$ cat config.mk
export PLATFORM = ihp-sg13g2
export DESIGN_NAME = alu_seq_ctrl
export DESIGN_NICKNAME = d
export VERILOG_FILES = /design/src/rtl/alu_seq_ctrl.sv
export SDC_FILE = /design/constraint.sdc
export NUM_CORES = 1
export LEC_CHECK = 0
export BUFFER_PORTS_ARGS = -buffer_cell sg13g2_buf_1
export CAP_MARGIN = 20
export CORE_MARGIN = 20
export CORE_UTILIZATION = 50
export DETAILED_ROUTE_END_ITERATION = 16
export PLACE_DENSITY = 0.83
export SLEW_MARGIN = 10
export SYNTH_ARGS = -nofsm -noshare
export SYNTH_HDL_FRONTEND = slang
export SYNTH_SLANG_ARGS = --single-unit
$ cat constraint.sdc
create_clock -name clk -period 2.3 [get_ports clk]
set_input_delay 0.115 -clock clk [delete_from_list [all_inputs] [get_ports clk]]
set_output_delay 0.115 -clock clk [all_outputs]
set_load 0.01 [all_outputs]
$ cat src/rtl/alu_seq_ctrl.sv
// alu_seq_ctrl
// Command sequencer that sits between a command source and a purely
// combinational 16-bit ALU. Commands name registers in a small internal
// register file; the sequencer reads operands, drives the ALU, iterates the
// ALU's single-bit shifts into N-bit shifts, writes the result back and
// signals completion with a one-cycle response pulse.
//
// Ports
//   clk, rst      : rising-edge clock, asynchronous active-high reset
//   cmd_valid     : command offered
//   cmd_ready     : high only while idle; a command is taken on valid&ready
//   cmd_ld        : 1 = load cmd_imm into R[cmd_dst], 0 = ALU operation
//   cmd_op        : ALU mode 0-15 (0-3 are the single-bit shifts)
//   cmd_dst       : destination register
//   cmd_srca/srcb : A / B operand registers
//   cmd_cin       : carry-in used by modes 4/5
//   cmd_cnt       : shift count for modes 0-3
//   cmd_imm       : immediate value for loads
//   alu_a/b/cin/mode : ALU operand and mode drive, all zero outside EXEC
//   alu_y, alu_ovf   : ALU result and overflow
//   rsp_valid     : one-cycle pulse while the write-back happens
//   rsp_data      : value written back, held until the next write-back
//   rsp_ovf       : overflow of the last op, forced 0 unless mode 4/5
//   dbg_sel       : debug register select
//   dbg_data      : R[dbg_sel], combinational

module alu_seq_ctrl #(
  parameter int WIDTH = 16,
  parameter int NREG  = 4,
  parameter int AW    = 2,
  parameter int CW    = 4
) (
  input  logic             clk,
  input  logic             rst,
  input  logic             cmd_valid,
  output logic             cmd_ready,
  input  logic             cmd_ld,
  input  logic [3:0]       cmd_op,
  input  logic [AW-1:0]    cmd_dst,
  input  logic [AW-1:0]    cmd_srca,
  input  logic [AW-1:0]    cmd_srcb,
  input  logic             cmd_cin,
  input  logic [CW-1:0]    cmd_cnt,
  input  logic [WIDTH-1:0] cmd_imm,
  output logic [WIDTH-1:0] alu_a,
  output logic [WIDTH-1:0] alu_b,
  output logic             alu_cin,
  output logic [3:0]       alu_mode,
  input  logic [WIDTH-1:0] alu_y,
  input  logic             alu_ovf,
  output logic             rsp_valid,
  output logic [WIDTH-1:0] rsp_data,
  output logic             rsp_ovf,
  input  logic [AW-1:0]    dbg_sel,
  output logic [WIDTH-1:0] dbg_data
);

  typedef enum logic [1:0] {
    IDLE  = 2'd0,
    EXEC  = 2'd1,
    WRITE = 2'd2
  } state_t;

  state_t           state_q, state_d;
  logic [WIDTH-1:0] regFile_q [NREG];
  logic [WIDTH-1:0] regFile_d [NREG];
  logic [WIDTH-1:0] acc_q, acc_d;
  logic [WIDTH-1:0] opB_q, opB_d;
  logic [CW-1:0]    iter_q, iter_d;
  logic [3:0]       op_q, op_d;
  logic [AW-1:0]    dst_q, dst_d;
  logic             cin_q, cin_d;
  logic             ld_q, ld_d;
  logic             ovf_q, ovf_d;
  logic [WIDTH-1:0] rspData_q, rspData_d;
  logic             rspOvf_q, rspOvf_d;

  logic             cmdIsShift;
  logic             arithOp;
  logic             ovfReport;

  // Modes 0-3 are the ALU's single-bit shifts; only they use the count.
  assign cmdIsShift = (cmd_op[3:2] == 2'b00);

  // The ALU keeps a stale Overflow for non-arithmetic modes, so only an
  // add/subtract (and never a load) is allowed to report it.
  assign arithOp   = !ld_q && ((op_q == 4'd4) || (op_q == 4'd5));
  assign ovfReport = arithOp & ovf_q;

  // Next-state logic: accept in IDLE, iterate the ALU in EXEC, commit in WRITE.
  // Operands are captured at accept, so a command may name its own
  // destination as a source.
  always_comb begin
    state_d   = state_q;
    regFile_d = regFile_q;
    acc_d     = acc_q;
    opB_d     = opB_q;
    iter_d    = iter_q;
    op_d      = op_q;
    dst_d     = dst_q;
    cin_d     = cin_q;
    ld_d      = ld_q;
    ovf_d     = ovf_q;
    rspData_d = rspData_q;
    rspOvf_d  = rspOvf_q;

    case (state_q)
      IDLE: begin
        if (cmd_valid) begin
          op_d  = cmd_op;
          dst_d = cmd_dst;
          opB_d = regFile_q[cmd_srcb];
          cin_d = cmd_cin;
          ld_d  = cmd_ld;
          ovf_d = 1'b0;
          if (cmd_ld) begin
            acc_d   = cmd_imm;
            state_d = WRITE;
          end else if (cmdIsShift && (cmd_cnt == '0)) begin
            acc_d   = regFile_q[cmd_srca];
            state_d = WRITE;
          end else begin
            acc_d   = regFile_q[cmd_srca];
            iter_d  = cmdIsShift ? cmd_cnt : CW'(1);
            state_d = EXEC;
          end
        end
      end

      EXEC: begin
        acc_d  = alu_y;
        ovf_d  = alu_ovf;
        iter_d = iter_q - CW'(1);
        if (iter_q == CW'(1)) begin
          state_d = WRITE;
        end
      end

      WRITE: begin
        regFile_d[dst_q] = acc_q;
        rspData_d        = acc_q;
        rspOvf_d         = ovfReport;
        state_d          = IDLE;
      end

      default: begin
        state_d = IDLE;
      end
    endcase
  end

  // State and datapath registers; reset aborts any command in flight.
  always_ff @(posedge clk or posedge rst) begin
    if (rst) begin
      state_q <= IDLE;
      for (int i = 0; i < NREG; i++) begin
        regFile_q[i] <= '0;
      end
      acc_q     <= '0;
      opB_q     <= '0;
      iter_q    <= '0;
      op_q      <= '0;
      dst_q     <= '0;
      cin_q     <= 1'b0;
      ld_q      <= 1'b0;
      ovf_q     <= 1'b0;
      rspData_q <= '0;
      rspOvf_q  <= 1'b0;
    end else begin
      state_q   <= state_d;
      regFile_q <= regFile_d;
      acc_q     <= acc_d;
      opB_q     <= opB_d;
      iter_q    <= iter_d;
      op_q      <= op_d;
      dst_q     <= dst_d;
      cin_q     <= cin_d;
      ld_q      <= ld_d;
      ovf_q     <= ovf_d;
      rspData_q <= rspData_d;
      rspOvf_q  <= rspOvf_d;
    end
  end

  // Output decode. During WRITE the response shows the value being written
  // so it is valid alongside rsp_valid; afterwards the captured copy holds it.
  always_comb begin
    cmd_ready = (state_q == IDLE);
    rsp_valid = (state_q == WRITE);
    rsp_data  = (state_q == WRITE) ? acc_q : rspData_q;
    rsp_ovf   = (state_q == WRITE) ? ovfReport : rspOvf_q;
    alu_a     = '0;
    alu_b     = '0;
    alu_cin   = 1'b0;
    alu_mode  = 4'd0;
    if (state_q == EXEC) begin
      alu_a    = acc_q;
      alu_b    = opB_q;
      alu_cin  = cin_q;
      alu_mode = op_q;
    end
  end

  assign dbg_data = regFile_q[dbg_sel];

endmodule

==> results.py, run 1 <==
metrics = {
    "die": {
        "start_util_pct": 52.1,
        "tap-cell-count": 0,
        "die_w_um": 197,
        "die_h_um": 197,
        "row_count": 40,
        "die_outline_area_sq_um": 38800,
        "core-area_sq_um": 23700,
        "ios": 126,
    },
    "logic_synthesis": {
        "netlist_area_sq_um": 12300,
        "xor_xnor_portion_of_the_synthesized_cell_area_pct": 0,
        "synth_comb_area_leader": "multiplexers",
        "syn_nets": 560,
        "synth_largest_area_cell": "dfrbpq_1",
        "synthesis.instances": 506,
        "avgSynthCellArea_sq_um": 24.3,
        "synth_commonest_cells": "dfrbpq_1, mux2_1, mux4_1",
        "synth_largest_type_area_fraction_pct": 50.9,
        "ys_seq_elements": 128,
        "post_synth_main_area_contributors": "dfrbpq_1, mux2_1, mux4_1",
        "synth-main-ff-cell": "dfrbpq_1",
        "yosys.cell_count.top_type": "dfrbpq_1",
        "proportion_of_synthesized_area_in_mux_cells_pct": 30.2,
        "synth_simple_gate_area_share_pct": 6.62,
        "synth.yosys.warnings": 1,
        "synth_compound_area_share_pct": 6.24,
        "yosys.cell_types.count": 27,
        "ys_seq_area_share_pct": 50.9,
    },
    "final_layout": {
        "area_occupied_by_multi_input_gates_sq_um": 5300,
        "nNetsFinal": 776,
        "flow.area_growth_from_synthesis_pct": 22.5,
        "fillers": 1037,
        "stdcell_area_sq_um": 15100,
        "register_area_sq_um": 6270,
        "final_util_pct": 63.8,
        "antenna_cells_inserted": 0,
        "drive_gt1_share_pct": 7.92,
    },
    "place": {
        "dp_worst_setup_slack_ps": 700,
        "gp_congestion": 0.538,
        "io_buffers": 125,
        "detailed_place.area_sq_um": 13100,
        "hpwlAfterDp_um": 20200,
    },
    "timing": {
        "clock_skew_ps": 8.83,
        "fin_crit_sh_pct": 83.4,
        "final_setup_tns_ps": 0,
        "hold_violation_count_in_the_final_report": 0,
        "grt_setup_unrepaired": "false",
        "timing.max_slew.rel_slack_pct": 83.7,
        "final-setup-viol-count": 0,
        "finalMaxSlewViolations": 0,
        "final_period_minus_worst_setup_slack_ps": 1920,
        "worstMarginPinSlew_ps": 410,
        "postLayoutSetupSlackWorst_ps": 382,
        "drv_fanout": 1,
        "fmaxAchievable_mhz": 522,
    },
    "setup_path": {
        "worst_ep_arrival_time_ps": 1800,
        "critical_path_required_ps": 2180,
        "worstSetupStartpoint": "state_q[0]",
        "critPathBufInv": 5,
        "worstSetupEndpointType": "output pin",
        "crit_top_cell": "buf_1",
        "cp_slowest_cell": "dfrbpq_1",
        "worst_r2r_endpoint": "acc_q[6]",
        "start_kind": "flop",
        "worst_r2r_startpoint": "state_q[0]",
        "rr_worst_depth": 8,
        "timing.critical_path.fanout_max": 8,
        "cp_cell_sequence": "nor2b_1, buf_1, buf_2, buf_1, buf_1, and2_1, buf_1",
        "timing_worst_setup_path_type": "reg -> out",
        "cp_num_cells": 7,
        "timing.critical_path.to": "alu_a[7]",
        "cpPeakStageDelay_ps": 310,
        "critical_path.top_delay_family": "buffers and inverters",
        "reg2reg_slack_ps": 430,
    },
    "drt": {
        "drt_iter0_markers": 437,
        "vias": 5294,
        "post_drt_via_cell_ratio": 7.35,
        "wirelength_um": 28800,
        "dr.pass1.iters": 5,
        "routed_wire_length_per_instance_um": 40.0,
        "drtAntennaViolNets": 0,
        "drc": 0,
    },
    "grt": {
        "wire_length_of_the_first_global_routing_pass_um": 43200,
        "globalRouteTotalUtil_pct": 9.88,
        "grt_start_max_net_pins": 17,
        "first_global_vias": 5440,
        "initial_antenna_violation_count": 0,
        "global_route.overflow_total": 0,
    },
    "clocking": {
        "cts.root.buffer_cell": "buf_8",
        "cts_inserted_buffers": 49,
        "clock_tree.htree_level_count": 5,
        "cts.repair_timing.setup_buffer_count": 0,
        "cts.path.max_buffers": 3,
        "cts_tree": "built",
        "cts_num_sinks": 128,
        "insertion_delay_ps": 370,
        "clkSlewWorstSetupHoldPaths_ps": 20,
    },
    "job": {
        "maxCapViolations": 0,
    },
    "pwr": {
        "ir_worst_vdd_uv": 28700,
        "cell_internal_pwr_mw": 7.81,
        "power_frac_seq_pct": 48.0,
        "report.power.total_mw": 10.4,
        "cellLeakagePower_nw": 671,
        "net-switching-power_mw": 2.62,
        "pwr-share-clk_pct": 27.9,
        "p_per_area_nw_per_um2": 691,
        "power_switching_share_pct": 25.1,
        "combinationalPowerShare_pct": 24.1,
    },
    "worst_hold_path": {
        "min-delay-path-class": "in -> reg",
    },
    "status": {
        "violations": "max-fanout violations",
        "run_status": "finished with violations",
    },
}
==> cells in the final DEF (no fill, tap or decap), types with 2 or more instances in the layout <==
cell           synthesis  final
dlygate4sd3_1          0     31
buf_8                  7     33
inv_1                  7      6
a21oi_1                2      2
nor3_1                 5      5
mux2_1               104    104
a21o_1                 4      4
a221oi_1              18     18
buf_1                 26    193
nand3_1                5      5
dfrbpq_1             128    128
nand2b_1              19     19
nor2_1                 6      6
nand4_1                4      4
a22oi_1               37     37
buf_16                 0     16
nand2_1                7      7
inv_8                  2      2
nor4_1                 2      2
buf_2                 19      3
o21ai_1                4      4
mux4_1                48     48
and2_1                37     37
==> logic make-up (layout without fill, tap and decap cells) <==
family	Yosys count	count (layout)
AOI/OAI and AO/OA	65	65
buffers and inverters	71	285
DFF	128	128
muxes	152	152
and+or+nand+nor	90	90
==> repair_timing <==
item	in CTS	in global routing
endpoints found under the hold margin	27	0
hold buffers	31	0
gates resized for setup	0	0
==> per-stage QoR <==
stage               hold slack, ps  cells
floorplan                      226    506
finish                        11.8    720
global route                  5.01    720
global placement               295    640
CTS                           2.72    720
detailed placement             297    640
==> layer usage <==
layer | track usage (%) | routed length [um] | vias up | share of wire [%]
Metal2 | 25.8 | 15200 | 2538 | 53
Metal1 | - | - | 2501 | -
Metal5 | 0 | 0 | - | 0
Metal4 | 0.765 | 1770 | 0 | 6.1
Metal3 | 14.3 | 11800 | 255 | 41
==> power groups by stage <==
| stage | registers [mW] | clock network, mW | logic, mW |
|---|---|---|---|
| 3_5_place_dp | 4.98 | 0 | 2.35 |
| 5_1_grt | 5.09 | 3.01 | 2.71 |
| 3_3_place_gp | 4.92 | 0 | 2.28 |
| 6_report | 5.01 | 2.91 | 2.52 |
| 4_1_cts | 4.98 | 2.90 | 2.51 |
| 2_1_floorplan | 4.67 | 0 | 1.94 |
==> area by class of cell <==
class | count | share of cell area [%]
Multi-Input combinational cell | 307 | 35.1
Clock buffer | 49 | 9.97
Timing Repair Buffer | 227 | 12.8
Sequential cell | 128 | 41.6
Inverter | 9 | 0.505
==> state kept, by name, indices dropped and copies added (netlist names) <==
name       cells
iter_q         4
opB_q         16
acc_q         16
ovf_q          1
ld_q           1
rspData_q     16
rspOvf_q       1
cin_q          1
regFile_q     64
state_q        2
op_q           4
dst_q          2
==> worst reg2reg max path, delay by kind of cell (launching register included) <==
family                 cells  stage delay [ps]
DFF                        1              310
AOI/OAI and AO/OA          2              190
and+or+nand+nor            1              160
buffers and inverters      5             1070
==> how the worst min path moves through the flow <==
stage	from	end	slack, ps	cells after the start
final	cmd_imm[9]	acc_q[9]	10	3
after global routing	cmd_imm[9]	acc_q[9]	5	3
after CTS	cmd_imm[2]	acc_q[2]	3	3
after detailed placement	alu_ovf	ovf_q	300	3
after global placement	alu_ovf	ovf_q	300	3
after floorplan	alu_ovf	ovf_q	230	2
No activity file was read; power rests on OpenSTA's default activity.
==> run 2, diff against run 1 <==
--- a/config.mk
+++ b/config.mk
@@ -10,7 +10,7 @@
 export CORE_MARGIN = 20
 export CORE_UTILIZATION = 50
 export DETAILED_ROUTE_END_ITERATION = 16
-export PLACE_DENSITY = 0.83
+export PLACE_DENSITY = 0.8
 export SLEW_MARGIN = 10
 export SYNTH_ARGS = -nofsm -noshare
 export SYNTH_HDL_FRONTEND = slang
==> constraint.sdc (replaced) <==
create_clock -name clk -period 1.83 [get_ports clk]
set_input_delay 0.0915 -clock clk [delete_from_list [all_inputs] [get_ports clk]]
set_output_delay 0.0915 -clock clk [all_outputs]
set_load 0.01 [all_outputs]
==> results.py, run 2 (synthesis gave the netlist of run 1 again) <==
metrics = {
    "timing": {
        "timing.max_slew.rel_slack_pct": 81.0,
        "clock_skew_ps": 8.31,
        "worstMarginPinSlew_ps": 476,
        "fin_crit_sh_pct": 92.5,
        "grt_setup_unrepaired": "false",
        "finalMaxSlewViolations": 0,
        "hold_violation_count_in_the_final_report": 0,
        "drv_fanout": 1,
        "fmaxAchievable_mhz": 591,
        "final_period_minus_worst_setup_slack_ps": 1690,
        "final-setup-viol-count": 0,
        "final_setup_tns_ps": 0,
    },
    "setup_path": {
        "reg2reg_slack_ps": 140,
        "critical_path_required_ps": 2080,
        "critPathBufInv": 5,
        "cp_num_cells": 8,
        "timing.critical_path.to": "acc_q[6]",
        "critical_path.top_delay_family": "buffers and inverters",
        "timing_worst_setup_path_type": "reg -> reg",
        "worst_r2r_startpoint": "state_q[1]",
        "timing.critical_path.fanout_max": 8,
        "rr_worst_depth": 8,
        "worst_r2r_endpoint": "acc_q[6]",
        "start_kind": "flop",
        "cp_slowest_cell": "dlygate4sd3_1",
        "cpPeakStageDelay_ps": 410,
        "worst_ep_arrival_time_ps": 1940,
        "worstSetupStartpoint": "state_q[1]",
        "cp_cell_sequence": "buf_1, nor2b_2, buf_2, buf_2, buf_1, a221oi_1, a22oi_1, dlygate4sd3_1",
        "worstSetupEndpointType": "flop",
    },
    "drt": {
        "drtAntennaViolNets": 0,
        "metal3_wire_length_um": 11500,
        "routed_wire_length_per_instance_um": 37.8,
        "wirelength_um": 28000,
        "post_drt_via_cell_ratio": 7.12,
        "vias": 5270,
        "dr.pass1.iters": 4,
        "dr_wl_metal4_um": 1110,
        "metal2_length_um": 15400,
        "drt_iter0_markers": 354,
        "drc": 0,
    },
    "job": {
        "maxCapViolations": 0,
    },
    "pwr": {
        "cellLeakagePower_nw": 655,
        "ir_worst_vdd_uv": 7110,
        "report.power.total_mw": 13.2,
        "p_per_area_nw_per_um2": 860,
    },
    "clocking": {
        "cts.path.max_buffers": 3,
        "cts_tree": "built",
        "cts_inserted_buffers": 49,
        "insertion_delay_ps": 370,
        "cts_num_sinks": 128,
        "clock_tree.htree_level_count": 5,
        "clkSlewWorstSetupHoldPaths_ps": 20,
        "cts.root.buffer_cell": "buf_8",
    },
    "grt": {
        "wire_length_of_the_first_global_routing_pass_um": 41700,
        "globalRouteTotalUtil_pct": 9.55,
        "grt_start_max_net_pins": 17,
        "first_global_vias": 5423,
        "initial_antenna_violation_count": 0,
        "global_route.overflow_total": 0,
    },
    "die": {
        "tap-cell-count": 0,
        "ios": 126,
        "start_util_pct": 52.1,
        "die_outline_area_sq_um": 38800,
        "die_w_um": 197,
        "row_count": 40,
        "core-area_sq_um": 23700,
        "die_h_um": 197,
    },
    "status": {
        "run_status": "finished with violations",
        "violations": "max-fanout violations",
    },
    "final_layout": {
        "antenna_cells_inserted": 0,
        "flow.area_growth_from_synthesis_pct": 24.8,
        "largest_reg_flops": 64,
        "most_frequent_cells_in_the_layout": "buf_1, dfrbpq_1, mux2_1, mux4_1, dlygate4sd3_1",
        "final_cells": 740,
        "mostFrequentLayoutCell": "buf_1",
        "register_area_sq_um": 6270,
        "drive_gt1_share_pct": 9.05,
        "largest-register": "regFile_q",
        "fillers": 1029,
        "area_occupied_by_multi_input_gates_sq_um": 5310,
        "nNetsFinal": 796,
        "stdcell_area_sq_um": 15400,
    },
    "place": {
        "placed_cells_incl_taps": 647,
        "io_buffers": 125,
        "detailed_place.area_sq_um": 13100,
        "gp_congestion": 0.541,
        "hpwlAfterDp_um": 20000,
    },
    "worst_hold_path": {
        "min-delay-path-class": "in -> reg",
        "hold_path.startpoint": "cmd_ld",
    },
}
## run 2: layout make-up
type | instances | area share [%]
Timing Repair Buffer | 247 | 14.3
Multi-Input combinational cell | 307 | 34.5
Clock buffer | 49 | 9.79
Sequential cell | 128 | 40.8
Inverter | 9 | 0.496
## run 2: per-layer routing
layer	part of all wire (%)	vias to the layer above	track usage, %
Metal5	0	-	0
Metal4	4.0	0	0
Metal3	41	201	13.9
Metal2	55	2534	25.7
Metal1	-	2535	-
## run 2: repair_timing
action                                  CTS  global route
gates resized for setup                   0             5
endpoints found under the setup margin    0            16
hold buffers                             43             0
setup buffers                             0             1
endpoints found under the hold margin    27             0
## run 2: how the worst min path moves through the flow
stage	end	slack (ps)	cells past startpoint
6_report	ld_q	40	2
3_5_place_dp	cin_q	290	2
5_1_grt	op_q[1]	30	3
4_1_cts	ld_q	20	2
2_1_floorplan	ovf_q	200	2
3_3_place_gp	ovf_q	280	3
## run 2: report_power, final
group          total [mW]  internal [mW]  switching (mW)
combinational        3.32           1.90            1.42
clock                3.66           2.59            1.07
sequential           6.24           5.49           0.751
total                13.2           9.98            3.24
## run 2: per-stage QoR
step                setup WS, ps  hold WS [ps]  utilization (%)
floorplan                    410           202                -
global placement             537           282             55.5
detailed placement           467           286             55.5
CTS                         36.8          15.2             64.9
global route                11.5          33.4             64.9
finish                       138          38.0             64.9
==> run 3, diff against run 2 <==
--- a/config.mk
+++ b/config.mk
@@ -10,7 +10,7 @@
 export CORE_MARGIN = 20
 export CORE_UTILIZATION = 50
 export DETAILED_ROUTE_END_ITERATION = 16
-export PLACE_DENSITY = 0.8
+export PLACE_DENSITY = 0.81
 export SLEW_MARGIN = 10
 export SYNTH_ARGS = -nofsm -noshare
 export SYNTH_HDL_FRONTEND = slang
==> results.py, run 3 (synthesis gave the netlist of run 1 again) <==
metrics = {
    "timing": {
        "clock_skew_ps": 4.05,
        "final_setup_tns_ps": 0,
        "fmaxAchievable_mhz": 593,
        "hold_violation_count_in_the_final_report": 0,
        "final-setup-viol-count": 0,
        "final.hold.worst_slack_ps": 7.45,
        "worstMarginPinSlew_ps": 470,
        "timing.max_slew.rel_slack_pct": 81.3,
        "grt_setup_unrepaired": "false",
        "drv_fanout": 1,
        "finalMaxSlewViolations": 0,
        "fin_crit_sh_pct": 92.1,
        "final_period_minus_worst_setup_slack_ps": 1690,
    },
    "drt": {
        "drtAntennaViolNets": 0,
        "dr_wl_metal4_um": 1520,
        "metal2_length_um": 14800,
        "metal3_wire_length_um": 11600,
        "wirelength_um": 28000,
        "dr.pass1.iters": 5,
        "vias": 5384,
        "drt_iter0_markers": 481,
        "post_drt_via_cell_ratio": 7.28,
        "drc": 0,
        "routed_wire_length_per_instance_um": 37.8,
    },
    "setup_path": {
        "cp_cell_sequence": "buf_1, nor2b_2, buf_1, buf_2, buf_1, and2_1, buf_1",
        "worstSetupEndpointType": "output pin",
        "worst_r2r_startpoint": "state_q[1]",
        "start_kind": "flop",
        "cpPeakStageDelay_ps": 200,
        "timing.critical_path.fanout_max": 8,
        "timing_worst_setup_path_type": "reg -> out",
        "reg2reg_slack_ps": 150,
        "worst_r2r_endpoint": "acc_q[4]",
        "crit_top_cell": "buf_1",
        "critPathBufInv": 5,
        "cp_slowest_cell": "dfrbpq_1",
        "rr_worst_depth": 7,
        "critical_path.top_delay_family": "buffers and inverters",
        "worst_ep_arrival_time_ps": 1590,
        "critical_path_required_ps": 1740,
    },
    "final_layout": {
        "flow.area_growth_from_synthesis_pct": 24.8,
        "nNetsFinal": 796,
        "drive_gt1_share_pct": 8.92,
        "antenna_cells_inserted": 0,
        "largest_reg_flops": 64,
        "mostFrequentLayoutCell": "buf_1",
        "largest-register": "regFile_q",
        "final_cells": 740,
        "most_frequent_cells_in_the_layout": "buf_1, dfrbpq_1, mux2_1, mux4_1, dlygate4sd3_1",
    },
    "grt": {
        "grt_start_max_net_pins": 17,
        "global_route.overflow_total": 0,
        "wire_length_of_the_first_global_routing_pass_um": 42200,
        "initial_antenna_violation_count": 0,
        "globalRouteTotalUtil_pct": 9.56,
        "first_global_vias": 5463,
    },
    "clocking": {
        "cts.repair_timing.setup_buffer_count": 0,
        "cts_num_sinks": 128,
        "clkSlewWorstSetupHoldPaths_ps": 20,
        "clock_tree.htree_level_count": 5,
        "cts.path.max_buffers": 3,
        "cts_tree": "built",
        "cts_inserted_buffers": 49,
        "insertion_delay_ps": 370,
        "cts.root.buffer_cell": "buf_8",
    },
    "place": {
        "gp_congestion": 0.544,
        "hpwlAfterDp_um": 19800,
        "placed_cells_incl_taps": 648,
        "io_buffers": 125,
    },
    "worst_hold_path": {
        "worst_hold_path.num_cells": 3,
        "min_delay_worst_endpoint": "acc_q[13]",
        "hold_path.startpoint": "cmd_imm[13]",
        "min-delay-path-class": "in -> reg",
    },
    "job": {
        "maxCapViolations": 0,
    },
    "die": {
        "ios": 126,
        "die_w_um": 197,
        "die_outline_area_sq_um": 38800,
        "row_count": 40,
        "die_h_um": 197,
        "tap-cell-count": 0,
        "start_util_pct": 52.1,
        "core-area_sq_um": 23700,
    },
    "pwr": {
        "ir_worst_vdd_uv": 7380,
        "cellLeakagePower_nw": 657,
        "p_per_area_nw_per_um2": 858,
    },
    "status": {
        "run_status": "finished with violations",
        "violations": "max-fanout violations",
    },
}
run 3: changes by cell type in the layout (fill, tap and decap cells not counted):
cell	delta
buf_4	+2
nand2_2	-1
buf_1	-1
buf_2	-1
a21o_1	+1
a21o_2	-1
nand2_1	+1
run 3: repair_timing:
item / 4_1_cts / 5_1_grt
endpoints found under the hold margin: 29 / 0
hold buffers: 43 / 0
endpoints found under the setup margin: 0 / 5
gates resized for setup: 0 / 2
run 3: worst max path at each step:
stage               slack (ps)  cells after the start        from            end
floorplan                  410                      1         rst       acc_q[0]
global placement           540                      5  state_q[0]  regFile_q[24]
detailed placement         470                      6  state_q[0]      acc_q[13]
CTS                         60                      6  state_q[0]      alu_b[13]
global route                40                      7  state_q[1]      alu_b[12]
finish                     140                      7  state_q[1]      alu_b[12]
run 3: per-stage QoR:
step / power [mW] / utilization (%) / setup slack (ps) / cell area (sq um)
floorplan: 8.30 / - / 410 / 12300
global placement: 9.06 / 55.6 / 541 / 13200
detailed placement: 9.22 / 55.6 / 468 / 13200
CTS: 13.1 / 65.0 / 58.7 / 15400
global route: 13.7 / 65.0 / 35.6 / 15400
finish: 13.2 / 65.0 / 144 / 15400
run 3: cell type report:
type	instances	area (sq um)
Multi-Input combinational cell	307	5300
Timing Repair Buffer	247	2220
Inverter	9	76.2
Clock buffer	49	1500
Fill cell	1020	8290
Sequential cell	128	6270
run 3: routing by layer:
layer   GRT usage, %  up-vias  share of wire (%)
Metal4         0.320        2                5.4
Metal5             0        -             0.0036
Metal1             -     2530                  -
Metal2          25.1     2596                 53
Metal3          14.1      256                 42
run 3: worst min-delay path: stages:
cell	delay [ps]
buf_1	60
a221oi_1	80
a22oi_1	70
run 3: where the power goes:
group | internal [mW] | switching, mW
combinational | 1.88 | 1.42
clock | 2.59 | 1.05
sequential | 5.49 | 0.762
total | 9.95 | 3.23
